<file path="config.mk">
export PLATFORM = asap7
export DESIGN_NAME = rtc_bus_cycle
export DESIGN_NICKNAME = d
export VERILOG_FILES = /design/src/rtl/rtc_bus_cycle.sv
export SDC_FILE = /design/constraint.sdc
export NUM_CORES = 1
export LEC_CHECK = 0
export BUFFER_PORTS_ARGS = -buffer_cell BUFx2_ASAP7_75t_R
export CORE_UTILIZATION = 35
export CORNER = WC
export DETAILED_ROUTE_END_ITERATION = 6
export PLACE_DENSITY = 0.68
export SLEW_MARGIN = 40
export SYNTH_ARGS = -nofsm -noshare
export SYNTH_HDL_FRONTEND = slang
export SYNTH_SLANG_ARGS = --single-unit
</file>
<file path="constraint.sdc">
# times in ps, capacitances in fF
create_clock -name clk -period 390 [get_ports clk]
set_input_delay 39 -clock clk [delete_from_list [all_inputs] [get_ports clk]]
set_output_delay 39 -clock clk [all_outputs]
set_load 2 [all_outputs]
</file>
<file path="src/rtl/rtc_bus_cycle.sv">
// Bus-cycle engine for the RTC multiplexed address/data bus: address phase, gap, data phase.
// Optional write-verify readback is enabled by defining RTC_WRITE_VERIFY_EN.
module rtc_bus_cycle #(
    parameter int SETUP_CYC  = 2,
    parameter int STROBE_CYC = 10,
    parameter int HOLD_CYC   = 2,
    parameter int GAP_CYC    = 4
) (
    input  logic       clk,
    input  logic       reset,
    input  logic       req,
    input  logic       req_wr,
    input  logic [7:0] req_addr,
    input  logic [7:0] req_wdata,
    output logic       busy,
    output logic       done,
    output logic [7:0] rdata,
    output logic       verify_err,
    output logic       ad,
    output logic       cs_n,
    output logic       wr_n,
    output logic       rd_n,
    output logic [7:0] bus_out,
    output logic       bus_oe,
    input  logic [7:0] bus_in
);

    localparam int MAX_SS  = (SETUP_CYC > STROBE_CYC) ? SETUP_CYC : STROBE_CYC;
    localparam int MAX_HG  = (HOLD_CYC > GAP_CYC) ? HOLD_CYC : GAP_CYC;
    localparam int MAX_CYC = (MAX_SS > MAX_HG) ? MAX_SS : MAX_HG;
    localparam int CW      = $clog2(MAX_CYC) + 1;

    if (SETUP_CYC < 1 || STROBE_CYC < 1 || HOLD_CYC < 1 || GAP_CYC < 1) begin : g_bad_param
        $error("rtc_bus_cycle: all timing parameters must be at least 1");
    end

    typedef enum logic [3:0] {
        IDLE, A_SET, A_STB, A_HLD, GAP, D_SET, D_STB, D_HLD, DONE
    } state_t;

    state_t        state, state_n;
    logic [CW-1:0] cnt;
    logic          wr_q;
    logic [7:0]    addr_q;
    logic [7:0]    wdata_q;
    logic [7:0]    rdata_q;
    logic          last_cyc;
    logic          accept;
    logic          op_rd;
    logic          gap_to_addr;
    logic          rb_next;

    // Down-counter reload value for the first cycle of each timed state.
    function automatic logic [CW-1:0] load_val(input state_t s);
        case (s)
            A_SET, D_SET: load_val = CW'(SETUP_CYC - 1);
            A_STB, D_STB: load_val = CW'(STROBE_CYC - 1);
            A_HLD, D_HLD: load_val = CW'(HOLD_CYC - 1);
            GAP:          load_val = CW'(GAP_CYC - 1);
            default:      load_val = '0;
        endcase
    endfunction

    assign last_cyc = (cnt == '0);
    assign accept   = (state == IDLE) && req;

`ifdef RTC_WRITE_VERIFY_EN
    // rb_q marks the readback pass; rb_gap_q marks a gap that leads into a fresh address phase.
    logic rb_q;
    logic rb_gap_q;
    logic verify_err_q;

    assign op_rd       = ~wr_q | rb_q;
    assign gap_to_addr = rb_gap_q;
    assign rb_next     = wr_q & ~rb_q;
    assign verify_err  = verify_err_q;

    always_ff @(posedge clk) begin
        if (reset) begin
            rb_q         <= 1'b0;
            rb_gap_q     <= 1'b0;
            verify_err_q <= 1'b0;
        end else begin
            if (accept) begin
                rb_q         <= 1'b0;
                rb_gap_q     <= 1'b0;
                verify_err_q <= 1'b0;
            end else if (state == D_HLD && last_cyc) begin
                if (rb_q) begin
                    verify_err_q <= (rdata_q != wdata_q);
                end else if (wr_q) begin
                    rb_q     <= 1'b1;
                    rb_gap_q <= 1'b1;
                end
            end else if (state == GAP && last_cyc) begin
                rb_gap_q <= 1'b0;
            end
        end
    end
`else
    assign op_rd       = ~wr_q;
    assign gap_to_addr = 1'b0;
    assign rb_next     = 1'b0;
    assign verify_err  = 1'b0;
`endif

    // NOTE: every combinational output gets a default first so no path can infer a latch.
    always_comb begin
        state_n = state;
        case (state)
            IDLE:  if (req)      state_n = A_SET;
            A_SET: if (last_cyc) state_n = A_STB;
            A_STB: if (last_cyc) state_n = A_HLD;
            A_HLD: if (last_cyc) state_n = GAP;
            GAP:   if (last_cyc) state_n = gap_to_addr ? A_SET : D_SET;
            D_SET: if (last_cyc) state_n = D_STB;
            D_STB: if (last_cyc) state_n = D_HLD;
            D_HLD: if (last_cyc) state_n = rb_next ? GAP : DONE;
            DONE:                state_n = IDLE;
            default:             state_n = IDLE;
        endcase
    end

    // NOTE: sequential state uses non-blocking assignments only.
    always_ff @(posedge clk) begin
        if (reset) begin
            state   <= IDLE;
            cnt     <= '0;
            wr_q    <= 1'b0;
            addr_q  <= '0;
            wdata_q <= '0;
            rdata_q <= '0;
        end else begin
            state <= state_n;
            if (state_n != state) begin
                cnt <= load_val(state_n);
            end else if (!last_cyc) begin
                cnt <= cnt - 1'b1;
            end
            if (accept) begin
                wr_q    <= req_wr;
                addr_q  <= req_addr;
                wdata_q <= req_wdata;
            end
            if (state == D_STB && last_cyc && op_rd) begin
                rdata_q <= bus_in;
            end
        end
    end

    // Strobes and bus drive decode directly from the registered state.
    always_comb begin
        ad      = 1'b1;
        cs_n    = 1'b1;
        wr_n    = 1'b1;
        rd_n    = 1'b1;
        bus_oe  = 1'b0;
        bus_out = 8'h00;
        case (state)
            A_SET, A_HLD: begin
                ad      = 1'b0;
                bus_oe  = 1'b1;
                bus_out = addr_q;
            end
            A_STB: begin
                ad      = 1'b0;
                bus_oe  = 1'b1;
                bus_out = addr_q;
                cs_n    = 1'b0;
                wr_n    = 1'b0;
            end
            D_SET, D_HLD: begin
                if (!op_rd) begin
                    bus_oe  = 1'b1;
                    bus_out = wdata_q;
                end
            end
            D_STB: begin
                cs_n = 1'b0;
                if (op_rd) begin
                    rd_n = 1'b0;
                end else begin
                    wr_n    = 1'b0;
                    bus_oe  = 1'b1;
                    bus_out = wdata_q;
                end
            end
            default: ;
        endcase
    end

    assign busy  = (state != IDLE) && (state != DONE);
    assign done  = (state == DONE);
    assign rdata = rdata_q;

endmodule

</file>
=== Word-level counts from Yosys, hierarchy flattened ===
Index checks and enable logic that the tools add are counted.

* Bits in registers: 34
* Input bits: 28
* Output and inout bits: 24
* Logic and storage cells: 59

* Add/sub/neg operators: 1
* Eq/ne operators: 18
* Multiplexer cells: 21
* Bitwise logic cells: 1
* Reduce and logical (&&, ||, !) cells: 12

{| class="wikitable"
|+ Operator list
! cell !! number
|-
| equality test 4 x 3 -> 1 bit (second input constant) || 8
|-
| 2-to-1 mux 4 bit || 8
|-
| case mux 4 bit (8 select lines) || 1
|-
| equality test 4 x 2 -> 1 bit (second input constant) || 4
|-
| case mux 8 bit (2 select lines) || 1
|-
| case mux 4 bit (3 select lines) || 1
|-
| 2-to-1 mux 5 bit || 2
|-
| equality test 4 x 1 -> 1 bit (second input constant) || 2
|-
| 2-to-1 mux 8 bit || 1
|-
| OR reduction 3 bit || 2
|-
| logical NOT 5 bit || 1
|-
| 2-to-1 mux 1 bit || 5
|-
| subtractor 5 x 1 -> 5 bit (second input constant) || 1
|-
| equality test 4 bit (second input constant) || 1
|-
| logical AND 1 bit || 4
|-
| logical NOT 4 bit || 1
|-
| != test 4 bit || 1
|-
| != test 4 bit (second input constant) || 1
|-
| case mux 1 bit (2 select lines) || 2
|-
| nonzero test 4 bit || 1
|-
| OR reduction 2 bit || 2
|-
| OR reduction 4 bit || 1
|-
| != test 2 x 1 -> 1 bit (second input constant) || 1
|-
| inverter 1 bit || 1
|}

=== Depth between registers and ports, before layout ===
Gate-level depths: netlist (run 1).

* Depth after elaboration: 7
* Depth in mapped cells: 8

=== Worst setup path before layout (run 1) ===
OpenSTA, ideal clock, no wires.

* Path kind: register -> register
* Start: register state[3]
* End: register wdata_q[4]
* Arrival: 345.4 ps
* Data required time: 363.2 ps
* Setup slack: 17.8 ps
* Cell stages (with the launch flop): 8
* Clock period less this slack: 372.2 ps
* Cells stage by stage: DFFHQNx1 > INVx1 > OR3x1 > BUFx6f > BUFx12f > NAND2x1 > OA211x2 > BUFx6f

* Cells in the longest elaborated chain, start to end: 2

{| class="wikitable"
|+ Ends and longest elaborated chain
! item !! RTL line !! RTL
|-
| start, declared || 41 || <nowiki>state_t state, state_n;</nowiki>
|-
| start signal, assigned || 134 || <nowiki>state <= state_n;</nowiki>
|-
| logical NOT 4 bit || 65 || <nowiki>assign accept = (state == IDLE) && req;</nowiki>
|-
| logical AND 1 bit || 65 ||
|-
| end signal, assigned || 143 || <nowiki>wdata_q <= req_wdata;</nowiki>
|-
| end, declared || 45 || <nowiki>logic [7:0] wdata_q;</nowiki>
|}

No other way between the ends.
A chain may end at the register's enable or synchronous reset.

=== Worst setup path in the final report (run 1) ===
* Start: register state[3]
* End: output port bus_out[2]

* Cells in the longest elaborated chain, start to end: 3
* Elaborated cells between the ends (all ways): 9

{| class="wikitable"
|+ Ends and longest elaborated chain
! item !! RTL line !! RTL
|-
| equality test 4 x 3 -> 1 bit, or another cell as far along || 159 || <nowiki>case (state)</nowiki>
|-
| OR reduction 3 bit (no source line) || n/a ||
|-
| case mux 8 bit (2 select lines) (*) || 159 ||
|-
| end, declared || 23 || <nowiki>output logic [7:0] bus_out,</nowiki>
|}

Mark *: on every way between the ends. The rest lies on a longest branch, timed or not.

==> results of run 1 <==
## layout by cell type, fill, tap and decap left out, types with 3 or more instances in the layout
cell      instances
OAI22x1           8
NAND2x1          22
INVx1            16
BUFx3            12
BUFx6f            3
OA21x2            3
OR3x1             3
BUFx2            72
OA211x2          26
AO21x1           11
DFFHQNx1         34
BUFx4f            3
AND3x1            6
AND2x2            5
XNOR2x2           3
## critical path, delay by kind of cell (launching register included)
family	cells	cell delay, ps
flip-flops	1	94
buffers and inverters	3	89
AO/OA/AOI/OAI	2	64
AND/OR/NAND/NOR	1	50
## worst max-delay path by stage
stage | slack (ps) | from | depth (start not counted) | endpoint
after global routing | -38 | state[3] | 6 | bus_out[4]
final | -23 | state[3] | 6 | bus_out[2]
after detailed placement | 27 | state[1] | 5 | rdata[3]
after global placement | 26 | state[1] | 5 | rdata[1]
after floorplan | 18 | state[3] | 7 | wdata_q[4]
after CTS | -24 | state[3] | 6 | bus_out[2]
## sequential cells by signal, summed over array words and instances, names as in the netlist
signal	flops
wr_q	1
state	4
rdata	8
cnt	5
addr_q	8
wdata_q	8
## routing by layer
metal | global-route usage (%) | part of all wire [%] | up-vias
M7 | 0 | 0 | -
M3 | 11.2 | 49 | 100
M5 | 2.74 | 6.8 | 0
M6 | 0 | 0 | 0
M1 | - | - | 745
M2 | 10.3 | 37 | 937
M4 | 1.84 | 7.2 | 48
## per-stage QoR
| step | area, um^2 | TNS [ps] |
|---|---|---|
| after floorplan | 26.4 | 0 |
| after global placement | 28.6 | 0 |
| after detailed placement | 28.6 | 0 |
| after CTS | 30.1 | -210 |
| after global routing | 31.5 | -337 |
| final | 31.5 | -183 |
## cell families after synthesis
family,count (synthesis)
xor+xnor,3
other cells,1
buf+inv,57
compound gates,53
simple gates,47
flops,34
## repair_timing
action / in CTS / in global routing
setup endpoints to repair: 12 / 31
setup buffers: 6 / 2
cloned: 0 / 3
pin swaps: 1 / 3
hold buffers: 1 / 11
resized for setup: 13 / 8
endpoints found under the hold margin: 1 / 11
## power groups by stage
| stage | Sequential [mW] | Clock [mW] | Combinational (mW) |
|---|---|---|---|
| after floorplan | 0.139 | 0 | 0.196 |
| after global placement | 0.140 | 0 | 0.189 |
| after detailed placement | 0.140 | 0 | 0.189 |
| after CTS | 0.134 | 0.0513 | 0.198 |
| after global routing | 0.136 | 0.0535 | 0.223 |
| final | 0.134 | 0.0506 | 0.212 |
## area by class of cell
class                   instances  area, um^2  area share [%]
multi-input cells             103        11.4            36.2
flip-flops and latches         34        9.91            31.5
repair buffers                 85        6.84            21.7
well taps                      62        1.81            5.74
clock buffers                   8       0.758            2.41
inverters                      17       0.758            2.41
tie cells                       1      0.0437           0.139
==> metrics.csv, run 1 <==
stage,metric,value,unit
logic_synthesis,syn_nets,223,
power_and_ir_drop,Comb power frac,53.4,%
setup_path,Worst setup SP type,register,
cts,CTS tree,done,
finish,P&R area growth vs syn,19.5,%
floorplan,Starting Density,36.5,%
power_and_ir_drop,static leakage power,409,nW
timing,fin. max-slew vios,0,
cts,"Reg clk slew, reported paths",50,ps
logic_synthesis,Unique masters post-synth,28,
logic_synthesis,Yosys top cell by area,DFFHQNx1,
logic_synthesis,Commonest cells post-synth,"DFFHQNx1 (34), OA211x2 (26), NAND2x1 (22)",
placed_design,pre-CTS setup slack,26.6,ps
detailed_routing,DRT M2 WL,183,um
timing,endpoints failing setup,10,
finish,Post-Layout Cell Count,310,
detailed_routing,wire per inst,1.60,um
cts,CTS Root Cell,BUFx2,
outcome,outcome,"complete, but fails checks",
placed_design,Final Wtd Congestion,0.492,
logic_synthesis,fraction of registers with async set/reset,0,%
placed_design,HPWL after detailed placement,341,um
logic_synthesis,Mean Syn Cell Area,0.135,um^2
placed_design,placed instance count,281,
floorplan,I/O Pins,52,
setup_path,Critical Path End Type,primary output,
logic_synthesis,simple-gate share of the synthesized area,16.9,%
logic_synthesis,Compound-Gate Fraction of Synth Area,23.5,%
grt,first-pass GRT wire length,782,um
finish,final net count,275,
logic_synthesis,synthesized cell area,26.4,um^2
power_and_ir_drop,power share of the clock group,12.8,%
logic_synthesis,Main synth FF type,DFFHQNx1,
logic_synthesis,most common cell in the netlist,DFFHQNx1,
setup_path,critical path data arrival time,374,ps
timing,crit share post-route,106,%
setup_path,"Req. time, crit path",351,ps
power_and_ir_drop,Tot Pwr,0.396,mW
finish,n_diodes,0,
setup_path,reg2reg start,state[0],
logic_synthesis,Synth top area share,37.6,%
detailed_routing,Vias,1830,
logic_synthesis,post-synthesis sequential area ratio,37.6,%
power_and_ir_drop,Sequential Power Share,33.8,%
run,max_cap viols,0,
grt,GR Overflow Total,0,
logic_synthesis,combinational family with the most area after synthesis,compound AO/OA/AOI/OAI gates,
cts,worst skew pair latency,76,ps
detailed_routing,drt pass-1 iters,4,
detailed_routing,vias per cell,5.90,
detailed_routing,initial DRC count,47,
timing,final worst slack,-22.6,ps
timing,Period minus WS final,413,ps
timing,Final Hold Vio Count,0,
finish,fin util,43.6,%
setup_path,R2R Setup Slk,11,ps
power_and_ir_drop,internal power,0.250,mW
timing,Worst Clk Skew,7.76,ps
placed_design,Port Buffers,50,
timing,RSZ-0062 raised after global routing,yes,
cts,clock sinks,34,
power_and_ir_drop,pwr/cell area,12600,nW/um^2
timing,worst hold slack,5.08,ps
floorplan,Die Y,10.7,um
detailed_routing,WL M3,243,um
hold_path,Worst Hold End,addr_q[2],
setup_path,CP cell instances,"INVx2, AO21x1, OR3x1, BUFx6f, OAI22x1, BUFx3",
timing,worst slew pin tran,142,ps
detailed_routing,WL M4,36,um
setup_path,critical path's largest stage delay,94,ps
power_and_ir_drop,sw power,0.146,mW
floorplan,Core Footprint,72.3,um^2
detailed_routing,drt total wl,497,um
detailed_routing,number of remaining DRC errors,0,
grt,vias in the first global route,1816,
power_and_ir_drop,Net Sw Frac,36.9,%
finish,fraction of layout cells with a size suffix above 1,55.2,%
setup_path,R2R Path End,wdata_q[6],
floorplan,row cnt,31,
grt,gr usage total,5.35,%
hold_path,Hold Path Class,input pin to register,
logic_synthesis,Adder-Cell Fraction of Synth Area,0,%
floorplan,DIE AREA,114,um^2
logic_synthesis,synth top area cells,"DFFHQNx1 (38%), OA211x2 (11%), BUFx6f (8.8%), NAND2x1 (7.3%), BUFx2 (5.3%)",
cts,worst-case clock buffer depth,2,
setup_path,Critical Path Fanout Max,9,
logic_synthesis,Yosys Warn Count,1,
cts,Num CTS Buffers,5,
cts,H-Tree Depth,2,
setup_path,slowest CP cell,DFFHQNx1,
floorplan,die width,10.7,um
outcome,failing checks,setup timing,
logic_synthesis,Synth Register Bits,34,
timing,fmax,2.42,GHz
logic_synthesis,xor and xnor area share after synthesis,1.82,%
power_and_ir_drop,maximum vdd drop,3.22,mV
hold_path,hold path startpoint,req_addr[2],
setup_path,critical path class,register to primary output,
timing,worst relative slew slack,55.6,%
setup_path,R2R depth,6,
logic_synthesis,Syn Inst Count,195,
grt,largest net degree at the start of global routing,35,
detailed_routing,"antenna viol nets, final",0,
hold_path,hold path depth,2,
finish,fill count,389,
(Power assumes the default switching activity.)
==> run 2: changes to the inputs <==
--- a/config.mk
+++ b/config.mk
@@ -6,10 +6,12 @@
 export NUM_CORES = 1
 export LEC_CHECK = 0
 export BUFFER_PORTS_ARGS = -buffer_cell BUFx2_ASAP7_75t_R
+export CELL_PAD_IN_SITES_DETAIL_PLACEMENT = 0
+export CELL_PAD_IN_SITES_GLOBAL_PLACEMENT = 1
 export CORE_UTILIZATION = 35
 export CORNER = WC
 export DETAILED_ROUTE_END_ITERATION = 6
-export PLACE_DENSITY = 0.68
+export PLACE_DENSITY = 0.8
 export SLEW_MARGIN = 40
 export SYNTH_ARGS = -nofsm -noshare
 export SYNTH_HDL_FRONTEND = slang
==> constraint.sdc (replaced) <==
# times in ps, capacitances in fF
create_clock -name clk -period 451 [get_ports clk]
set_input_delay 45.1 -clock clk [delete_from_list [all_inputs] [get_ports clk]]
set_output_delay 45.1 -clock clk [all_outputs]
set_load 2 [all_outputs]
==> run 2 against run 1 <==
  * The flow now finishes without violations
  * Worst setup slack gained 41 ps
  * Combinational power shrank 22%
  * Final cell count shrank 5.5%
  * Critical path depth shrank 1
  * Final area shrank 4.5%
  * Wire length shrank 4.4%
  * Power shrank 13%
  * Count of clock-buffer cells in the layout is the same
  * Largest cell class unchanged
  * Highest routed layer unchanged
==> metrics.csv, run 2 (synthesis gave the netlist of run 1 again) <==
stage,metric,value,unit
outcome,outcome,completed,
finish,fraction of layout cells with a size suffix above 1,52.4,%
setup_path,critical path's largest stage delay,95,ps
detailed_routing,number of remaining DRC errors,0,
power_and_ir_drop,Tot Pwr,0.344,mW
grt,GR peak layer,M2,
timing,Worst Clk Skew,9.59,ps
cts,Num CTS Buffers,5,
timing,Final Hold Vio Count,0,
detailed_routing,vias per cell,5.92,
cts,CTS Root Cell,BUFx2,
cts,worst-case clock buffer depth,2,
timing,RSZ-0062 raised after global routing,no,
placed_design,Port Buffers,50,
finish,n_diodes,0,
setup_path,Worst setup SP type,register,
grt,grt M3 use,9.98,%
grt,M4 Use GR,2.27,%
placed_design,Final Wtd Congestion,0.499,
floorplan,row cnt,31,
cts,"Reg clk slew, reported paths",55,ps
finish,final net count,258,
setup_path,"Req. time, crit path",406,ps
setup_path,critical path class,register to primary output,
detailed_routing,drt pass-1 iters,2,
detailed_routing,"antenna viol nets, final",0,
cts,worst skew pair latency,78,ps
grt,gr usage total,5.16,%
timing,fin. max-slew vios,0,
detailed_routing,Vias,1736,
floorplan,I/O Pins,52,
floorplan,Starting Density,36.5,%
timing,endpoints failing setup,0,
detailed_routing,initial DRC count,55,
placed_design,HPWL after detailed placement,343,um
cts,CTS tree,done,
timing,worst relative slew slack,68.0,%
power_and_ir_drop,maximum vdd drop,3.00,mV
grt,M2 Use GR,10.2,%
finish,P&R area growth vs syn,14.1,%
setup_path,Critical Path Fanout Max,5,
power_and_ir_drop,pwr/cell area,11400,nW/um^2
floorplan,DIE AREA,114,um^2
cts,H-Tree Depth,2,
power_and_ir_drop,static leakage power,373,nW
floorplan,die width,10.7,um
cts,clock sinks,34,
setup_path,slowest CP cell,DFFHQNx1,
setup_path,CP cell instances,"INVx2, AO21x2, OR3x2, OAI22x1, BUFx2",
timing,fmax,2.31,GHz
floorplan,Core Footprint,72.3,um^2
placed_design,pre-CTS setup slack,57.3,ps
grt,first-pass GRT wire length,737,um
grt,GR Overflow Total,0,
hold_path,Hold Path Class,input pin to register,
grt,largest net degree at the start of global routing,35,
timing,setup TNS,0,ps
setup_path,critical path data arrival time,388,ps
timing,crit share post-route,95.9,%
setup_path,Critical Path End Type,primary output,
finish,most frequent cells in the layout,"BUFx2 (71), DFFHQNx1 (34), OA211x2 (26)",
run,max_cap viols,0,
detailed_routing,wire per inst,1.62,um
detailed_routing,drt total wl,475,um
finish,"most common cell after layout, fill and taps aside",BUFx2,
grt,vias in the first global route,1680,
timing,final worst slack,18.3,ps
timing,Period minus WS final,433,ps
floorplan,Die Y,10.7,um
timing,worst slew pin tran,102,ps
[run 2: routing by layer]
| layer | vias to the layer above | wire [um] |
|---|---|---|
| M5 | 0 | 35 |
| M7 | - | 0 |
| M6 | 0 | 0 |
| M2 | 894 | 176 |
| M1 | 713 | - |
| M4 | 37 | 42 |
| M3 | 92 | 221 |
[run 2: report_power, final]
part           switching (mW)  internal [mW]
sequential             0.0156          0.102
combinational          0.0848         0.0801
clock                  0.0244         0.0366
total                   0.125          0.219
[run 2: what timing repair did]
action                                  CTS  global route
gates cloned                              1             0
hold buffers                              1             3
endpoints found under the setup margin   11            10
pin swaps                                 1             1
gates resized for setup                   3             3
endpoints found under the hold margin     1             3
setup buffers                             1             5
[run 2: path summary, 6_finish.rpt]
kind | from | slack, ps | cells after the start | endpoint
max | state[3] | 18 | 5 | bus_out[3]
min | req_wdata[1] | 7 | 2 | wdata_q[1]
max reg2reg | state[1] | 63 | 6 | addr_q[4]
min reg2reg | state[2] | 106 | 2 | state[3]
[run 2: layout make-up]
class | instances | area (um^2)
timing repair buffer | 67 | 4.93
tie | 1 | 0.0437
sequential | 34 | 9.91
inverter | 17 | 0.758
clock buffer | 8 | 1.12
multi-input combinational | 104 | 11.5
tap | 62 | 1.81
fill | 390 | 42.2
[run 2: critical path: cells and delay by family, from the launching register on]
| family | cells | cell delay, ps |
|---|---|---|
| and+or+nand+nor | 1 | 75 |
| buffers and inverters | 2 | 61 |
| DFF | 1 | 95 |
| AOI/OAI and AO/OA | 2 | 77 |
[run 2: stage by stage]
stage / hold WS (ps) / cell area (um^2) / util (%) / cells
6_report: 7.43 / 30.1 / 41.6 / 293
2_1_floorplan: 62.5 / 26.4 / - / 195
3_5_place_dp: 91.1 / 27.8 / 38.5 / 274
5_1_grt: 0.0271 / 30.1 / 41.6 / 293
3_3_place_gp: 89.5 / 27.8 / 38.5 / 274
4_1_cts: 6.10 / 29.4 / 40.7 / 285
==> run 3: changes to the inputs <==
--- a/config.mk
+++ b/config.mk
@@ -8,6 +8,7 @@
 export BUFFER_PORTS_ARGS = -buffer_cell BUFx2_ASAP7_75t_R
 export CELL_PAD_IN_SITES_DETAIL_PLACEMENT = 0
 export CELL_PAD_IN_SITES_GLOBAL_PLACEMENT = 1
+export CORE_ASPECT_RATIO = 1.4
 export CORE_UTILIZATION = 35
 export CORNER = WC
 export DETAILED_ROUTE_END_ITERATION = 6
==> run 3 against run 2 <==
  * Final cell count is 1.4% higher
  * Fmax hardly changed
  * Register-to-register slack worse by 12 ps
  * First-iteration DRC count is 9.1% lower
  * Global-route usage is 0.074 points lower
  * Count of clock-buffer cells in the layout is 1 lower
  * Sequential share of layout area is 0.95 points higher
  * Critical endpoint unchanged
  * Highest routed layer unchanged
==> metrics.csv, run 3 (synthesis gave the netlist of run 1 again) <==
stage,metric,value,unit
detailed_routing,DRT M2 WL,194,um
setup_path,critical path class,register to primary output,
setup_path,"delay-heaviest family, CP",flip-flops,
cts,CTS tree,done,
detailed_routing,number of remaining DRC errors,0,
timing,Final Hold Vio Count,0,
setup_path,CP cell instances,"AO21x1, OR3x2, OAI22x1, BUFx2",
placed_design,HPWL after detailed placement,338,um
finish,n_diodes,0,
finish,final instance area,29.2,um^2
detailed_routing,WL M3,206,um
detailed_routing,drt total wl,471,um
timing,endpoints failing setup,0,
grt,gr usage total,5.08,%
finish,final net count,250,
setup_path,R2R depth,4,
cts,H-Tree Depth,2,
timing,worst hold slack,10.4,ps
timing,worst slew pin tran,100,ps
hold_path,hold path depth,2,
timing,fmax,2.31,GHz
detailed_routing,wire per inst,1.59,um
timing,Worst Clk Skew,7.37,ps
hold_path,Hold Path Class,input pin to register,
setup_path,Critical Path Fanout Max,5,
timing,fin. max-slew vios,0,
setup_path,critical path's largest stage delay,117,ps
hold_path,hold path startpoint,bus_in[5],
finish,P&R area growth vs syn,10.9,%
outcome,outcome,completed,
floorplan,Starting Density,36.2,%
setup_path,Bufs and invs on worst path,1,
detailed_routing,WL M4,58,um
detailed_routing,Highest Signal Layer,M5,
detailed_routing,"antenna viol nets, final",0,
setup_path,Critical Path End Type,primary output,
floorplan,I/O Pins,52,
finish,fraction of layout cells with a size suffix above 1,50.2,%
power_and_ir_drop,static leakage power,348,nW
timing,setup TNS,0,ps
finish,most frequent cells in the layout,"BUFx2 (65), DFFHQNx1 (34), OA211x2 (26)",
detailed_routing,drt pass-1 iters,3,
cts,"Reg clk slew, reported paths",50,ps
floorplan,Core Footprint,72.8,um^2
grt,GR Overflow Total,0,
cts,worst-case clock buffer depth,2,
timing,worst relative slew slack,68.7,%
power_and_ir_drop,pwr/cell area,10700,nW/um^2
finish,fill count,376,
floorplan,Die Y,12.3,um
placed_design,Final Wtd Congestion,0.530,
placed_design,Port Buffers,50,
grt,vias in the first global route,1683,
timing,crit share post-route,95.9,%
detailed_routing,initial DRC count,50,
hold_path,Worst Hold End,rdata[5],
grt,largest net degree at the start of global routing,35,
finish,"most common cell after layout, fill and taps aside",BUFx2,
setup_path,"Req. time, crit path",406,ps
detailed_routing,Vias,1718,
setup_path,R2R Path End,cnt[1],
floorplan,row cnt,37,
setup_path,critical path data arrival time,387,ps
timing,RSZ-0062 raised after global routing,no,
cts,CTS Root Cell,BUFx2,
placed_design,area post-placement,28.2,um^2
floorplan,DIE AREA,115,um^2
detailed_routing,vias per cell,5.78,
cts,Num CTS Buffers,5,
setup_path,Worst setup SP type,register,
cts,clock sinks,34,
grt,first-pass GRT wire length,758,um
setup_path,reg2reg start,cnt[0],
timing,Period minus WS final,432,ps
floorplan,die width,9.34,um
setup_path,slowest CP cell,DFFHQNx1,
setup_path,R2R Setup Slk,51,ps
power_and_ir_drop,maximum vdd drop,2.80,mV
cts,worst skew pair latency,75,ps
run,max_cap viols,0,
[run 3: cell count changes in the layout (fill, tap and decap cells not counted)]
cell / delta
OR2x6: -1
AO21x1: +1
BUFx24: -1
BUFx2: -6
INVx3: +1
BUFx10: -1
BUFx4f: -1
AO21x2: -1
OR2x4: +1
[run 3: timing repair]
item	4_1_cts	5_1_grt
setup buffers	0	1
pin swaps	0	1
endpoints found under the setup margin	11	10
hold buffers	1	0
resized for setup	2	2
cloned	0	1
hold endpoints to repair	1	0
[run 3: area by class of cell]
type                            instances  area [um^2]  area share [%]
Clock inverter                          1       0.0729           0.249
Inverter                               17        0.758            2.59
Clock buffer                            7        0.510            1.74
Multi-Input combinational cell        104         11.4            39.1
Sequential cell                        34         9.91            33.9
Tap cell                               74         2.16            7.38
Timing Repair Buffer                   59         4.34            14.9
Tie cell                                1       0.0437           0.150
[run 3: per-stage QoR]
| step | util, % | setup slack [ps] | power (mW) | instances |
|---|---|---|---|---|
| 2_1_floorplan | - | 78.8 | 0.290 | 195 |
| 3_3_place_gp | 38.7 | 63.7 | 0.276 | 286 |
| 3_5_place_dp | 38.7 | 61.1 | 0.276 | 286 |
| 4_1_cts | 39.9 | 0.906 | 0.312 | 295 |
| 5_1_grt | 40.2 | 1.24 | 0.325 | 297 |
| 6_report | 40.2 | 18.6 | 0.313 | 297 |
[run 3: how the worst max path moves through the flow]
stage	from	depth (start not counted)	end	slack, ps
floorplan	state[3]	7	wdata_q[4]	79
global route	state[3]	5	bus_out[2]	1
detailed placement	cnt[0]	4	cnt[1]	61
global placement	state[2]	4	rdata[0]	64
finish	state[1]	4	bus_out[3]	19
CTS	state[2]	4	wr_n	0.9
[run 3: per-layer routing]
layer / up-vias / global-route usage, %
M1: 697 / -
M2: 906 / 11.2
M3: 99 / 9.27
M4: 16 / 3.17
M5: 0 / 1.51
M6: 0 / 0
M7: - / 0
[run 3: power breakdown]
| group | internal (mW) | switching (mW) |
|---|---|---|
| combinational | 0.0752 | 0.0807 |
| sequential | 0.102 | 0.0190 |
| clock | 0.0129 | 0.0229 |
[run 3: worst register-to-register path: stages, from the launching register on]
cell and delay, ps:
DFFHQNx1 118, AND5x1 98, AOI211x1 74, AO33x2 85, AND2x2 31
